===== src/rtl/lsu_ctrl.sv =====
// Load/store unit controller: accepts one pipeline memory request at a time,
// prepares it with mem_prep (word address, lane strobes, replicated store
// data, alignment check), runs a request/grant/response transaction on the
// single-port data bus and returns extended load data as a one-cycle pulse.
// Optional feature macro: LSU_BUS_TIMEOUT_EN enables a bus timeout counter
// limited by TIMEOUT_CYCLES (legal range 2..255).

package lsu_pkg;
    typedef enum logic [1:0] {
        MEM_BYTE = 2'b00,
        MEM_HALF = 2'b01,
        MEM_WORD = 2'b10
    } mem_width_e;
endpackage

module mem_prep
    import lsu_pkg::*;
(
    input  logic [31:0] addr_i,
    input  mem_width_e  width_i,
    input  logic [31:0] wdata_i,
    output logic [31:0] word_addr_o,
    output logic [3:0]  strb_o,
    output logic [31:0] wdata_o,
    output logic        misaligned_o
);

    // Word-align the address, place store lanes and flag illegal alignment
    always_comb begin
        word_addr_o  = {addr_i[31:2], 2'b00};
        strb_o       = 4'b0000;
        wdata_o      = 32'h0000_0000;
        misaligned_o = 1'b0;
        case (width_i)
            MEM_BYTE: begin
                strb_o  = 4'b0001 << addr_i[1:0];
                wdata_o = {4{wdata_i[7:0]}};
            end
            MEM_HALF: begin
                strb_o       = 4'b0011 << addr_i[1:0];
                wdata_o      = {2{wdata_i[15:0]}};
                misaligned_o = addr_i[0];
            end
            MEM_WORD: begin
                strb_o       = 4'b1111;
                wdata_o      = wdata_i;
                misaligned_o = (addr_i[1:0] != 2'b00);
            end
            default: begin
                // Unused width encoding is treated as an illegal access
                misaligned_o = 1'b1;
            end
        endcase
    end

endmodule

module lsu_ctrl
    import lsu_pkg::*;
#(
    parameter int unsigned TIMEOUT_CYCLES = 32'd64
) (
    input  logic        clk_i,
    input  logic        rst_ni,
    input  logic        req_valid_i,
    output logic        req_ready_o,
    input  logic        req_write_i,
    input  mem_width_e  req_width_i,
    input  logic        req_unsigned_i,
    input  logic [31:0] req_addr_i,
    input  logic [31:0] req_wdata_i,
    output logic        rsp_valid_o,
    output logic [31:0] rsp_rdata_o,
    output logic        rsp_err_o,
    output logic        rsp_misaligned_o,
    output logic        bus_req_o,
    input  logic        bus_gnt_i,
    output logic [31:0] bus_addr_o,
    output logic        bus_we_o,
    output logic [3:0]  bus_be_o,
    output logic [31:0] bus_wdata_o,
    input  logic        bus_rvalid_i,
    input  logic [31:0] bus_rdata_i,
    input  logic        bus_err_i,
    output logic        busy_o
);

    typedef enum logic [2:0] {
        S_IDLE  = 3'd0,
        S_REQ   = 3'd1,
        S_WAIT  = 3'd2,
        S_RESP  = 3'd3,
        S_FAULT = 3'd4
    } state_e;

    // Select the addressed lanes of a read word and sign/zero extend them
    function automatic logic [31:0] extract_load(
        input logic [31:0] rdata,
        input logic [1:0]  idx,
        input mem_width_e  width,
        input logic        is_unsigned
    );
        logic [31:0] shifted;
        logic [31:0] result;
        shifted = rdata >> {idx, 3'b000};
        case (width)
            MEM_BYTE: result = is_unsigned ? {24'h00_0000, shifted[7:0]}
                                           : {{24{shifted[7]}}, shifted[7:0]};
            MEM_HALF: result = is_unsigned ? {16'h0000, shifted[15:0]}
                                           : {{16{shifted[15]}}, shifted[15:0]};
            MEM_WORD: result = rdata;
            default:  result = 32'h0000_0000;
        endcase
        return result;
    endfunction

    state_e      state_q, state_d;
    logic [1:0]  idx_q, idx_d;
    mem_width_e  width_q, width_d;
    logic        uns_q, uns_d;
    logic        write_q, write_d;

    logic        bus_req_q, bus_req_d;
    logic [31:0] bus_addr_q, bus_addr_d;
    logic        bus_we_q, bus_we_d;
    logic [3:0]  bus_be_q, bus_be_d;
    logic [31:0] bus_wdata_q, bus_wdata_d;

    logic        rsp_valid_q, rsp_valid_d;
    logic [31:0] rsp_rdata_q, rsp_rdata_d;
    logic        rsp_err_q, rsp_err_d;
    logic        rsp_mis_q, rsp_mis_d;

    logic        req_ready_q, req_ready_d;
    logic        busy_q, busy_d;

    logic [31:0] prep_addr_s;
    logic [3:0]  prep_strb_s;
    logic [31:0] prep_wdata_s;
    logic        prep_mis_s;
    logic        timeout_s;

    mem_prep u_mem_prep (
        .addr_i       (req_addr_i),
        .width_i      (req_width_i),
        .wdata_i      (req_wdata_i),
        .word_addr_o  (prep_addr_s),
        .strb_o       (prep_strb_s),
        .wdata_o      (prep_wdata_s),
        .misaligned_o (prep_mis_s)
    );

`ifdef LSU_BUS_TIMEOUT_EN
    localparam logic [7:0] TIMEOUT_LIMIT = 8'(TIMEOUT_CYCLES);

    logic [7:0] cnt_q, cnt_d;

    // Count cycles spent in REQ+WAIT; restart whenever a request is accepted
    always_comb begin
        cnt_d = cnt_q;
        if ((state_q == S_IDLE) && req_valid_i) begin
            cnt_d = 8'd0;
        end else if ((state_q == S_REQ) || (state_q == S_WAIT)) begin
            cnt_d = cnt_q + 8'd1;
        end else begin
            cnt_d = cnt_q;
        end
    end

    // Timeout counter register
    always_ff @(posedge clk_i) begin
        if (!rst_ni) begin
            cnt_q <= 8'd0;
        end else begin
            cnt_q <= cnt_d;
        end
    end

    assign timeout_s = ((state_q == S_REQ) || (state_q == S_WAIT)) &&
                       ((cnt_q + 8'd1) == TIMEOUT_LIMIT);
`else
    // Without the timeout feature the bus may stall indefinitely
    assign timeout_s = 1'b0;
`endif

    // Next-state, capture and registered-output computation for the sequencer
    always_comb begin
        state_d     = state_q;
        idx_d       = idx_q;
        width_d     = width_q;
        uns_d       = uns_q;
        write_d     = write_q;
        bus_req_d   = 1'b0;
        bus_addr_d  = 32'h0000_0000;
        bus_we_d    = 1'b0;
        bus_be_d    = 4'b0000;
        bus_wdata_d = 32'h0000_0000;
        rsp_valid_d = 1'b0;
        rsp_rdata_d = 32'h0000_0000;
        rsp_err_d   = 1'b0;
        rsp_mis_d   = 1'b0;

        case (state_q)
            S_IDLE: begin
                if (req_valid_i) begin
                    idx_d   = req_addr_i[1:0];
                    width_d = req_width_i;
                    uns_d   = req_unsigned_i;
                    write_d = req_write_i;
                    if (prep_mis_s) begin
                        // Illegal alignment never reaches the bus
                        state_d     = S_FAULT;
                        rsp_valid_d = 1'b1;
                        rsp_err_d   = 1'b1;
                        rsp_mis_d   = 1'b1;
                    end else begin
                        state_d     = S_REQ;
                        bus_req_d   = 1'b1;
                        bus_addr_d  = prep_addr_s;
                        bus_we_d    = req_write_i;
                        bus_be_d    = req_write_i ? prep_strb_s : 4'b1111;
                        bus_wdata_d = req_write_i ? prep_wdata_s : 32'h0000_0000;
                    end
                end else begin
                    state_d = S_IDLE;
                end
            end
            S_REQ: begin
                if (timeout_s) begin
                    state_d     = S_RESP;
                    rsp_valid_d = 1'b1;
                    rsp_err_d   = 1'b1;
                end else if (bus_gnt_i) begin
                    state_d = S_WAIT;
                end else begin
                    // Hold the request stable until it is granted
                    bus_req_d   = bus_req_q;
                    bus_addr_d  = bus_addr_q;
                    bus_we_d    = bus_we_q;
                    bus_be_d    = bus_be_q;
                    bus_wdata_d = bus_wdata_q;
                end
            end
            S_WAIT: begin
                if (bus_rvalid_i) begin
                    state_d     = S_RESP;
                    rsp_valid_d = 1'b1;
                    rsp_err_d   = bus_err_i;
                    rsp_rdata_d = (bus_err_i || write_q) ? 32'h0000_0000
                                : extract_load(bus_rdata_i, idx_q, width_q, uns_q);
                end else if (timeout_s) begin
                    state_d     = S_RESP;
                    rsp_valid_d = 1'b1;
                    rsp_err_d   = 1'b1;
                end else begin
                    state_d = S_WAIT;
                end
            end
            S_RESP: begin
                state_d = S_IDLE;
            end
            S_FAULT: begin
                state_d = S_IDLE;
            end
            default: begin
                state_d = S_IDLE;
            end
        endcase

        req_ready_d = (state_d == S_IDLE);
        busy_d      = (state_d != S_IDLE);
    end

    // State and output registers with synchronous active-low reset
    always_ff @(posedge clk_i) begin
        if (!rst_ni) begin
            state_q     <= S_IDLE;
            idx_q       <= 2'b00;
            width_q     <= MEM_BYTE;
            uns_q       <= 1'b0;
            write_q     <= 1'b0;
            bus_req_q   <= 1'b0;
            bus_addr_q  <= 32'h0000_0000;
            bus_we_q    <= 1'b0;
            bus_be_q    <= 4'b0000;
            bus_wdata_q <= 32'h0000_0000;
            rsp_valid_q <= 1'b0;
            rsp_rdata_q <= 32'h0000_0000;
            rsp_err_q   <= 1'b0;
            rsp_mis_q   <= 1'b0;
            req_ready_q <= 1'b1;
            busy_q      <= 1'b0;
        end else begin
            state_q     <= state_d;
            idx_q       <= idx_d;
            width_q     <= width_d;
            uns_q       <= uns_d;
            write_q     <= write_d;
            bus_req_q   <= bus_req_d;
            bus_addr_q  <= bus_addr_d;
            bus_we_q    <= bus_we_d;
            bus_be_q    <= bus_be_d;
            bus_wdata_q <= bus_wdata_d;
            rsp_valid_q <= rsp_valid_d;
            rsp_rdata_q <= rsp_rdata_d;
            rsp_err_q   <= rsp_err_d;
            rsp_mis_q   <= rsp_mis_d;
            req_ready_q <= req_ready_d;
            busy_q      <= busy_d;
        end
    end

    assign req_ready_o      = req_ready_q;
    assign busy_o           = busy_q;
    assign bus_req_o        = bus_req_q;
    assign bus_addr_o       = bus_addr_q;
    assign bus_we_o         = bus_we_q;
    assign bus_be_o         = bus_be_q;
    assign bus_wdata_o      = bus_wdata_q;
    assign rsp_valid_o      = rsp_valid_q;
    assign rsp_rdata_o      = rsp_rdata_q;
    assign rsp_err_o        = rsp_err_q;
    assign rsp_misaligned_o = rsp_mis_q;

endmodule


===== config.mk =====
export PLATFORM = asap7
export DESIGN_NAME = lsu_ctrl
export DESIGN_NICKNAME = d
export VERILOG_FILES = /design/src/rtl/lsu_ctrl.sv
export SDC_FILE = /design/constraint.sdc
export NUM_CORES = 1
export LEC_CHECK = 0
export BUFFER_PORTS_ARGS = -buffer_cell BUFx2_ASAP7_75t_R
export CORE_ASPECT_RATIO = 0.9
export CORE_MARGIN = 1
export CORE_UTILIZATION = 45
export CORNER = BC
export DETAILED_ROUTE_END_ITERATION = 10
export PLACE_DENSITY = 0.79
export SETUP_SLACK_MARGIN = 40.0
export SYNTH_ARGS = -nofsm -noshare
export SYNTH_HDL_FRONTEND = slang
export SYNTH_HIERARCHICAL = 1
export SYNTH_MINIMUM_KEEP_SIZE = 0
export SYNTH_SLANG_ARGS = --single-unit

===== constraint.sdc =====
# times in ps, capacitances in fF
create_clock -name clk_i -period 220 [get_ports clk_i]
set_input_delay 11 -clock clk_i [delete_from_list [all_inputs] [get_ports clk_i]]
set_output_delay 11 -clock clk_i [all_outputs]
set_load 1 [all_outputs]

* Yosys cells after proc, flatten, opt, wreduce, memory -nomap -nowiden *
Cells that the tools add are included.

storage, ports and cells
  flip-flop bits (word level) = 116
  input bits = 106
  output and inout port bits = 107
  logic and storage cells = 76

operators by class
  equality and inequality tests = 7
  shifts and indexed selects = 3
  muxes and demuxes = 37
  bitwise gates (word level) = 3
  reduce and logical (&&, ||, !) cells = 10

operators by type and width
  operator                                             number
  2-to-1 mux 32 bit                                    8
  one-hot mux 32 bit (3 select lines)                  2
  one-hot mux 32 bit (2 select lines)                  2
  right shift 32 x 5 -> 16 bit                         1
  2-to-1 mux 4 bit                                     4
  one-hot mux 4 bit (3 select lines)                   1
  2-to-1 mux 1 bit                                     10
  2-to-1 mux 3 bit                                     3
  one-hot mux 3 bit (3 select lines)                   1
  one-hot mux 1 bit (2 select lines)                   4
  one-hot mux 4 bit (2 select lines)                   1
  zero test 3 bit                                      2
  equality test 2 x 1 -> 1 bit, second input constant  2
  equality test 2 bit, second input constant           2
  zero test 2 bit                                      2
  AND reduction 2 bit                                  2
  OR reduction 4 bit                                   1
  left shift 1 x 2 -> 4 bit, first input constant      1
  left shift 2 x 2 -> 4 bit, first input constant      1
  equality test 3 x 1 -> 1 bit, second input constant  1
  equality test 3 x 2 -> 1 bit, second input constant  1
  inverter 1 bit                                       3
  one-hot mux 1 bit (3 select lines)                   1
  nonzero test 3 bit                                   1
  3 further kinds                                      3

* Longest topological paths before layout *
Gate-level depths: netlist of the first run.

  depth after elaboration = 6
  mapped depth = 8
  mapped depth without buffers = 6

* By module *
Netlist of the first run, hierarchy kept.

by module, submodules not included
  module    instances  cells each  area each (sq um)  sequential area each (sq um)
  lsu_ctrl  1          599         74.722             33.826
  mem_prep  1          121         11.722             0.000

* Worst setup path after synthesis of the first run *
Ideal clock, no wire load.

  path kind = register to register
  start point = register state_q[0]
  end point = register rsp_rdata_q[21], in the netlist rsp_rdata_o[21]
  setup time = 15.0 ps
  arrival = 180.2 ps
  required time = 205.0 ps
  slack = 24.8 ps
  cell stages (with the launch flop) = 8
  path buffers = 2
  clock period less this slack = 195.2 ps
  path through = DFFHQNx1 > AND2x4 > AND4x2 > AND4x1 > OA211x2 > BUFx6f > BUFx12f > AO21x2

between the ends
  cells in the longest elaborated chain, start to end = 3

ends and longest elaborated chain
  item                          RTL line  RTL
  start, declared               117       state_e state_q, state_d;
  start signal, assigned        294       state_q <= state_d;
  equality test 3 x 2 -> 1 bit  203       case (state_q)
  inverter 1 bit (no line)      --
  OR reduction 4 bit (no line)  --
  end signal, assigned          305       rsp_rdata_q <= rsp_rdata_d;
  end, declared                 130       logic [31:0] rsp_rdata_q, rsp_rdata_d;

Every way passes these cells.
A chain may end at the register's enable or synchronous reset.

* Final worst setup path of the first run *
  start point = register state_q[0]
  end point = register rsp_rdata_q[23], in the netlist rsp_rdata_o[23]

Same word-level chain as after synthesis.

==> impl_metrics.yaml, run 1 <==
status:
  status: "complete, no violations"
clock_network:
  cts.path.max_buffers: 2
  clkSinkCount: 116
  cts_root_buffer: "BUFx4"
  clk_latency_ps: 61
  cts_tree: "built"
  h-tree-depth: 4
  path_clk_slew_ps: 11
  cts_made_buffers: 17
timing:
  maxSlewViolCount: 0
  finalSetupTns_ps: 0
  setup_viol: 0
  maxSlewHeadroom_pct: 69.54
  fin_crit_ps: 181.4
  rsz0062_at_grt: "true"
  finalHoldViolCount: 0
  max_freq_ghz: 5.514
  skew_ps: 4.209
  period_share_pct: 82.44
  worstMarginPinSlew_ps: 97.47
  finalHoldWorstSlack_ps: 1.165
routing:
  route.vias.total: 7997
  routed_wl_um: 2435
  ant_nets: 0
  drt-pass1-iter-count: 4
  via_per_inst: 6.481
  drt_iter0_drc: 187
  remaining_drc_errors: 0
  wl_per_cell_um: 1.973
floorplanning:
  dieArea_um2: 251.6
  ios: 213
  std_cell_rows: 48
  die_x_um: 16.61
  die_h_um: 15.15
  core_um2: 189.0
  initial_utilization_pct: 45.75
critical_path:
  path_class: "flip-flop to flip-flop"
  endpoint_kind: "flip-flop"
  worstPathMaxFanout: 8
  slowest_stage: "DFFHQNx1"
  worstRegToRegCells: 5
  reg2reg_to: "rsp_rdata_o[23]"
  rr_startpoint: "state_q[0]"
  path_cells: "AND2x4 -> AND4x2 -> AND4x1 -> OA211x2 -> AO21x2"
  reg2reg_slack_ps: 39
  critPathLaunchType: "flip-flop"
  crit_path_start: "state_q[0]"
  slowest_delay_ps: 46
  cp.arrival_ps: 233
  cp.required_ps: 272
final_layout:
  final_cell_area_um2: 123.8
  final_core_util_pct: 65.53
  drive_gt1_share_pct: 61.25
  diodes: 0
  syn_to_final_growth_pct: 43.24
  final_nets: 1231
worst_hold_path:
  hp-start: "rst_ni"
  hold_path_class: "input pin to flip-flop"
  hold-path-cell-count: 3
  hold-path-endpoint: "state_q[1]"
global_routing:
  grt_pass1_wl_um: 3612
  m4_usage_pct: 5.565
  busiest_layer: "M2"
  grt_use_m2_pct: 22.80
  grt_max_degree: 82
  grtUsagem3_pct: 22.45
  grt-ovfl-total: 0
  grt.total_usage_pct: 11.20
  grt_pass1_vias: 7441
synth:
  synth_top_cell_by_area: "DFFHQNx1"
  synth_cell_types: 32
  ys_ff_latch: 116
  ys_seq_area_share_pct: 39.13
  synthTopCellsByArea: "DFFHQNx1, AND2x2, INVx1"
  synth_area_um2: 86.45
  synth.avg_cell_area_um2: 0.1201
  yosysWarningCount: 33
  syn_inst: 720
  synth_top_area_share_pct: 39.13
placed_design:
  port-buffer-count: 212
  hpwl_um: 1472
  place_area_um2: 99.52
  gp_congestion: 0.5816
run:
  drv_cap: 0
power_and_ir_drop:
  ir_drop_mv: 9.037
  power-per-cell-area_mw_per_mm2: 19300
  power_leakage_nw: 80.63
  finalPower_w: 0.002389
[sequential cells by signal, summed over array words and instances, names as in the netlist]
name	count
write_q	1
rsp_misaligned_o	1
busy_o	1
idx_q	2
rsp_valid_o	1
state_q	3
width_q	2
req_ready_o	1
bus_wdata_o	32
uns_q	1
bus_addr_o	32
rsp_rdata_o	32
bus_be_o	4
rsp_err_o	1
bus_req_o	1
bus_we_o	1
[how the worst max path moves through the flow]
stage                 endpoint  slack [ps]  depth (start not counted)
2_1_floorplan  rsp_rdata_o[21]          28                          7
3_3_place_gp   rsp_rdata_o[24]          26                          4
3_5_place_dp   rsp_rdata_o[23]          24                          4
4_1_cts        bus_wdata_o[30]          40                          6
5_1_grt        rsp_rdata_o[24]          35                          5
6_report       rsp_rdata_o[23]          39                          5
[area by class of cell]
class                      count  area [um^2]
tie                            2      0.08748
timing repair buffer         466        35.05
clock buffer                  25        5.336
sequential                   116        33.87
inverter                     139        6.153
tap                           96        2.799
clock inverter                 7       0.6124
multi-input combinational    383        39.92
fill                         916        65.13
[through the flow]
step	cells	setup WS [ps]
2_1_floorplan	721	27.56
3_3_place_gp	962	25.69
3_5_place_dp	962	24.47
4_1_cts	1197	40.40
5_1_grt	1234	34.71
6_report	1234	38.63
[routing by layer]
| layer | vias to the layer above | part of all wire (%) | wire [um] |
|---|---|---|---|
| M7 | - | 0 | 0 |
| M1 | 3175 | - | - |
| M2 | 4010 | 32 | 787 |
| M5 | 0 | 4.2 | 103 |
| M3 | 697 | 49 | 1188 |
| M6 | 0 | 0 | 0 |
| M4 | 115 | 15 | 355 |
[power breakdown]
part           switching (W)  internal [W]  total (W)
sequential         0.0000114      0.000830   0.000841
clock               0.000367      0.000698    0.00106
combinational       0.000214      0.000270   0.000484
total               0.000592       0.00180    0.00239
[synth_stat cells]
cell type and count:
OAI21x1 8, DFFHQNx1 116, OR5x1 1, AND2x4 3, OA21x2 20, NAND3x1 1, AO221x1 7, AND4x1 3
TIELOx1 1, AND5x1 2, OR2x2 1, AND2x2 113, AO22x2 16, OA211x2 25, NAND2x1 19, INVx4 1
AOI21x1 9, AND3x1 19, AO32x1 32, BUFx3 2, AO21x2 10, NOR2x1 4, INVx2 2, AO21x1 42
OR3x1 2, AOI22x1 2, BUFx6f 7, INVx1 136, BUFx2 72, AO22x1 42, AND4x2 1, BUFx12f 1
[repair_timing]
action                                  in CTS  in global routing
cloned                                       1                  3
hold endpoints to repair                   106                 28
hold buffers                               200                 28
endpoints found under the setup margin      63                101
setup buffers                                2                  6
gates resized for setup                     11                 14
pin swaps                                    1                 21
[cells in the final DEF (no fill, tap or decap), drive strengths merged]
cell / n
OR3: 2
AO221: 7
AOI21: 9
OR2: 1
OA211: 26
AND3: 19
INV: 146
AND4: 4
OR5: 1
OAI21: 8
TIELO: 2
NOR2: 4
AO21: 52
AO32: 32
BUF: 491
AO22: 58
NAND3: 1
AND5: 2
NAND2: 19
OA21: 20
AND2: 116
AOI22: 2
DFFHQN: 116
[critical path, delay by kind of cell, from the launching register on]
kind            cells  cell delay (ps)
simple gates        3               75
compound gates      2               48
flops               1               46
[cell families after synthesis]
kind of cell	synth area share (%)
other	0.05060
flip-flops	39.13
buffers and inverters	14.88
AO/OA/AOI/OAI	28.37
AND/OR/NAND/NOR	17.57
Power figures use the tool's default switching activity.
==> run 2, diff against run 1 <==
==> constraint.sdc (replaced) <==
# times in ps, capacitances in fF
create_clock -name clk_i -period 190 [get_ports clk_i]
set_input_delay 9.5 -clock clk_i [delete_from_list [all_inputs] [get_ports clk_i]]
set_output_delay 9.5 -clock clk_i [all_outputs]
set_load 1 [all_outputs]
==> impl_metrics.yaml, run 2 (synthesis results as in run 1) <==
status:
  status: "complete, no violations"
placed_design:
  port-buffer-count: 212
  hpwl_um: 1509
  place_area_um2: 100.6
  gp_congestion: 0.5570
clock_network:
  clk_latency_ps: 62
  clkSinkCount: 116
  h-tree-depth: 4
  path_clk_slew_ps: 12
  cts.path.max_buffers: 2
  cts_tree: "built"
  cts_made_buffers: 17
  cts_root_buffer: "BUFx4"
critical_path:
  rr_startpoint: "idx_q[0]"
  endpoint_kind: "flip-flop"
  crit_path_start: "idx_q[0]"
  path_cells: "BUFx3 -> AND2x4 -> AO21x1 -> AO22x2 -> OA211x2 -> AO21x2"
  slowest_delay_ps: 46
  slowest_stage: "DFFHQNx2"
  cp.arrival_ps: 236
  critPathLaunchType: "flip-flop"
  path_class: "flip-flop to flip-flop"
  worstPathMaxFanout: 8
  cp.required_ps: 247
timing:
  finalHoldViolCount: 0
  skew_ps: 4.418
  period_share_pct: 94.63
  max_freq_ghz: 5.562
  fin_crit_ps: 179.8
  setup_viol: 0
  maxSlewHeadroom_pct: 67.30
  finalSetupTns_ps: 0
  maxSlewViolCount: 0
  finalHoldWorstSlack_ps: 1.962
  rsz0062_at_grt: "true"
  worstMarginPinSlew_ps: 104.6
run:
  drv_cap: 0
global_routing:
  grt.total_usage_pct: 11.75
  grt_pass1_vias: 7685
  grt_pass1_wl_um: 3771
  grt_max_degree: 82
  grt-ovfl-total: 0
final_layout:
  final_cell_area_um2: 128.9
  final_common_cell: "BUFx2"
  drive_gt1_share_pct: 62.49
  diodes: 0
  final_core_util_pct: 68.21
  final_nets: 1266
  nFillCells: 879
  final_cell_mix: "BUFx2, INVx1, DFFHQNx1"
  syn_to_final_growth_pct: 49.10
floorplanning:
  dieArea_um2: 251.6
  core_um2: 189.0
  die_x_um: 16.61
  std_cell_rows: 48
  initial_utilization_pct: 45.75
  ios: 213
  die_h_um: 15.15
worst_hold_path:
  hold_path_class: "input pin to flip-flop"
  hp-start: "bus_rdata_i[6]"
routing:
  drt-pass1-iter-count: 4
  via_per_inst: 6.637
  route.vias.total: 8422
  ant_nets: 0
  drt_iter0_drc: 265
  routed_wl_um: 2595
  wl_per_cell_um: 2.045
  remaining_drc_errors: 0
power_and_ir_drop:
  power_leakage_nw: 85.43
  power-per-cell-area_mw_per_mm2: 23010
  ir_drop_mv: 10.14
  finalPower_w: 0.002966
-- run 2: cell count changes in the layout (fill, tap and decap cells not counted), sizes merged --
cell | previous run | this run
INV | 146 | 144
CKINVDC | 0 | 2
BUF | 491 | 526
-- run 2: report_power, final --
| group | internal (W) | switching (W) | leakage [nW] | total (W) |
|---|---|---|---|---|
| clock network | 0.000934 | 0.000465 | 6.46 | 0.00140 |
| logic | 0.000333 | 0.000263 | 59.9 | 0.000596 |
| registers | 0.000960 | 0.0000116 | 19.1 | 0.000971 |
-- run 2: path summary, 6_finish.rpt --
path / slack [ps] / end / cells past startpoint
setup / recovery: 10 / rsp_rdata_o[28] / 6
hold / removal: 2 / rsp_rdata_o[6] / 5
setup reg to reg: 10 / rsp_rdata_o[28] / 6
hold reg to reg: 55 / bus_addr_o[24] / 3
-- run 2: critical path: cells and delay by family (launching register included) --
kind	cells	cell delay, ps
and+or+nand+nor	1	14
AOI/OAI and AO/OA	4	93
buffers and inverters	1	19
DFF	1	46
-- run 2: area by class of cell --
type                            count  area [um^2]  share of cell area [%]
Tap cell                           96        2.799                   2.172
Tie cell                            2      0.08748                 0.06787
Clock inverter                      7        1.123                  0.8710
Clock buffer                       25        6.022                   4.672
Inverter                          139        6.153                   4.774
Timing Repair Buffer              501        38.58                   29.93
Multi-Input combinational cell    383        40.27                   31.24
Sequential cell                   116        33.85                   26.27
-- run 2: repair_timing --
| item | 4_1_cts | 5_1_grt |
|---|---|---|
| hold buffers | 203 | 43 |
| setup buffers | 5 | 4 |
| gates resized for setup | 22 | 23 |
| cloned | 3 | 6 |
| setup endpoints to repair | 103 | 102 |
| endpoints found under the hold margin | 106 | 43 |
| pin swaps | 5 | 13 |
-- run 2: through the flow --
step | worst slack [ps] | std cells
floorplan | -2.444 | 721
global placement | 7.257 | 973
detailed placement | 4.863 | 973
CTS | 18.16 | 1216
global route | 9.210 | 1269
finish | 10.21 | 1269
-- run 2: layer usage --
layer	GRT usage [%]	routed length, um	up-vias
M7	0	0	-
M6	0	0	0
M5	4.363	136	0
M4	5.765	362	162
M3	23.53	1255	750
M2	23.76	840	4266
M1	-	-	3244
==> run 3, diff against run 2 <==
==> constraint.sdc (replaced) <==
# times in ps, capacitances in fF
create_clock -name clk_i -period 190 [get_ports clk_i]
set_input_delay 19 -clock clk_i [delete_from_list [all_inputs] [get_ports clk_i]]
set_output_delay 19 -clock clk_i [all_outputs]
set_load 1 [all_outputs]
==> impl_metrics.yaml, run 3 (synthesis results as in run 1) <==
global_routing:
  grt-ovfl-total: 0
  grt_pass1_vias: 7345
  grt_max_degree: 82
  grt_pass1_wl_um: 3655
  grt.total_usage_pct: 11.47
placed_design:
  place_ws_ps: 4.841
  gp_congestion: 0.5702
  placedCellCount: 973
  place_area_um2: 100.7
  hpwl_um: 1487
  port-buffer-count: 212
clock_network:
  cts_tree: "built"
  clkSinkCount: 116
  cts.path.max_buffers: 2
  h-tree-depth: 4
  path_clk_slew_ps: 11
  cts_root_buffer: "BUFx4"
  clk_latency_ps: 61
  cts_made_buffers: 17
floorplanning:
  ios: 213
  die_x_um: 16.61
  initial_utilization_pct: 45.75
  core_um2: 189.0
  die_h_um: 15.15
  dieArea_um2: 251.6
  std_cell_rows: 48
timing:
  fin_crit_ps: 174.7
  period_share_pct: 91.96
  skew_ps: 3.224
  max_freq_ghz: 5.723
  setup_viol: 0
  finalHoldViolCount: 0
  maxSlewHeadroom_pct: 67.62
  finalSetupTns_ps: 0
  finalHoldWorstSlack_ps: 1.656
  rsz0062_at_grt: "true"
  worstMarginPinSlew_ps: 103.6
  maxSlewViolCount: 0
  worst_slack_ps: 15.28
power_and_ir_drop:
  power-per-cell-area_mw_per_mm2: 23320
  power_leakage_nw: 83.77
  ir_drop_mv: 8.539
final_layout:
  diodes: 0
  stdcell_count: 1199
  final_nets: 1196
  final_cell_area_um2: 124.4
  final_cell_mix: "BUFx2, INVx1, DFFHQNx1"
  syn_to_final_growth_pct: 43.94
  nFillCells: 905
  drive_gt1_share_pct: 61.74
  final_common_cell: "BUFx2"
routing:
  ant_nets: 0
  route.vias.total: 7958
  remaining_drc_errors: 0
  routed_wl_um: 2462
  wl_per_cell_um: 2.053
  drt_iter0_drc: 308
  drt-pass1-iter-count: 4
  via_per_inst: 6.637
critical_path:
  path_cells: "BUFx6f -> AND2x4 -> AO21x1 -> AO22x2 -> OA211x2 -> AO21x2"
  slowest_delay_ps: 46
  cp.required_ps: 248
  slowest_stage: "DFFHQNx2"
  path_class: "flip-flop to flip-flop"
  cp.arrival_ps: 232
  critPathLaunchType: "flip-flop"
  endpoint_kind: "flip-flop"
  worstPathMaxFanout: 8
worst_hold_path:
  hold_path_class: "input pin to flip-flop"
run:
  drv_cap: 0
status:
  status: "complete, no violations"
==> run 3: changes by cell type in the layout (fill, tap and decap cells not counted), sizes merged <==
| cell | change |
|---|---|
| BUF | -72 |
| NOR2 | +1 |
| CKINVDC | -1 |
| INV | +2 |
==> run 3: final cells by class <==
| cell class | count | area, um^2 | share of cell area, % |
|---|---|---|---|
| Clock buffer | 24 | 5.701 | 4.582 |
| Clock inverter | 8 | 1.006 | 0.8085 |
| Inverter | 139 | 6.167 | 4.957 |
| Multi-Input combinational cell | 384 | 41.04 | 32.99 |
| Sequential cell | 116 | 33.85 | 27.21 |
| Tap cell | 96 | 2.799 | 2.250 |
| Tie cell | 2 | 0.08748 | 0.07031 |
| Timing Repair Buffer | 430 | 33.77 | 27.14 |
==> run 3: critical path, delay by kind of cell (launching register included) <==
| kind | cells | cell delay, ps |
|---|---|---|
| AO/OA/AOI/OAI | 4 | 90 |
| buffers and inverters | 1 | 18 |
| flip-flops | 1 | 46 |
| AND/OR/NAND/NOR | 1 | 13 |
==> run 3: path summary, 6_finish.rpt <==
path,from,end,slack [ps],cells after the start
max,idx_q[0],rsp_rdata_o[23],15,6
min,req_wdata_i[8],bus_wdata_o[8],2,4
max reg2reg,idx_q[0],rsp_rdata_o[23],15,6
min reg2reg,state_q[2],state_q[1],55,2
==> run 3: timing repair <==
item                                    CTS  global route
setup buffers                             6             5
gates resized for setup                  33            43
hold buffers                            165             3
pin swaps                                19            27
hold endpoints to repair                 83             3
gates cloned                             11             4
endpoints found under the setup margin  103           109
==> run 3: stage by stage <==
step	power [W]	util, %
after CTS	0.002866	64.54
after global routing	0.002963	65.85
final	0.002902	65.85
after global placement	0.001433	53.28
after detailed placement	0.001435	53.28
after floorplan	0.001349	-
==> run 3: power breakdown <==
part	internal (W)	switching [W]
registers	0.000960	0.0000114
logic	0.000322	0.000261
clock network	0.000890	0.000457
==> run 3: metal layers <==
layer	GRT usage (%)	wire length, um	vias up
M1	-	-	3105
M2	23.18	824	4013
M3	22.88	1179	677
M4	5.534	316	163
M5	4.493	142	0
M6	0	0	0
M7	0	0	-
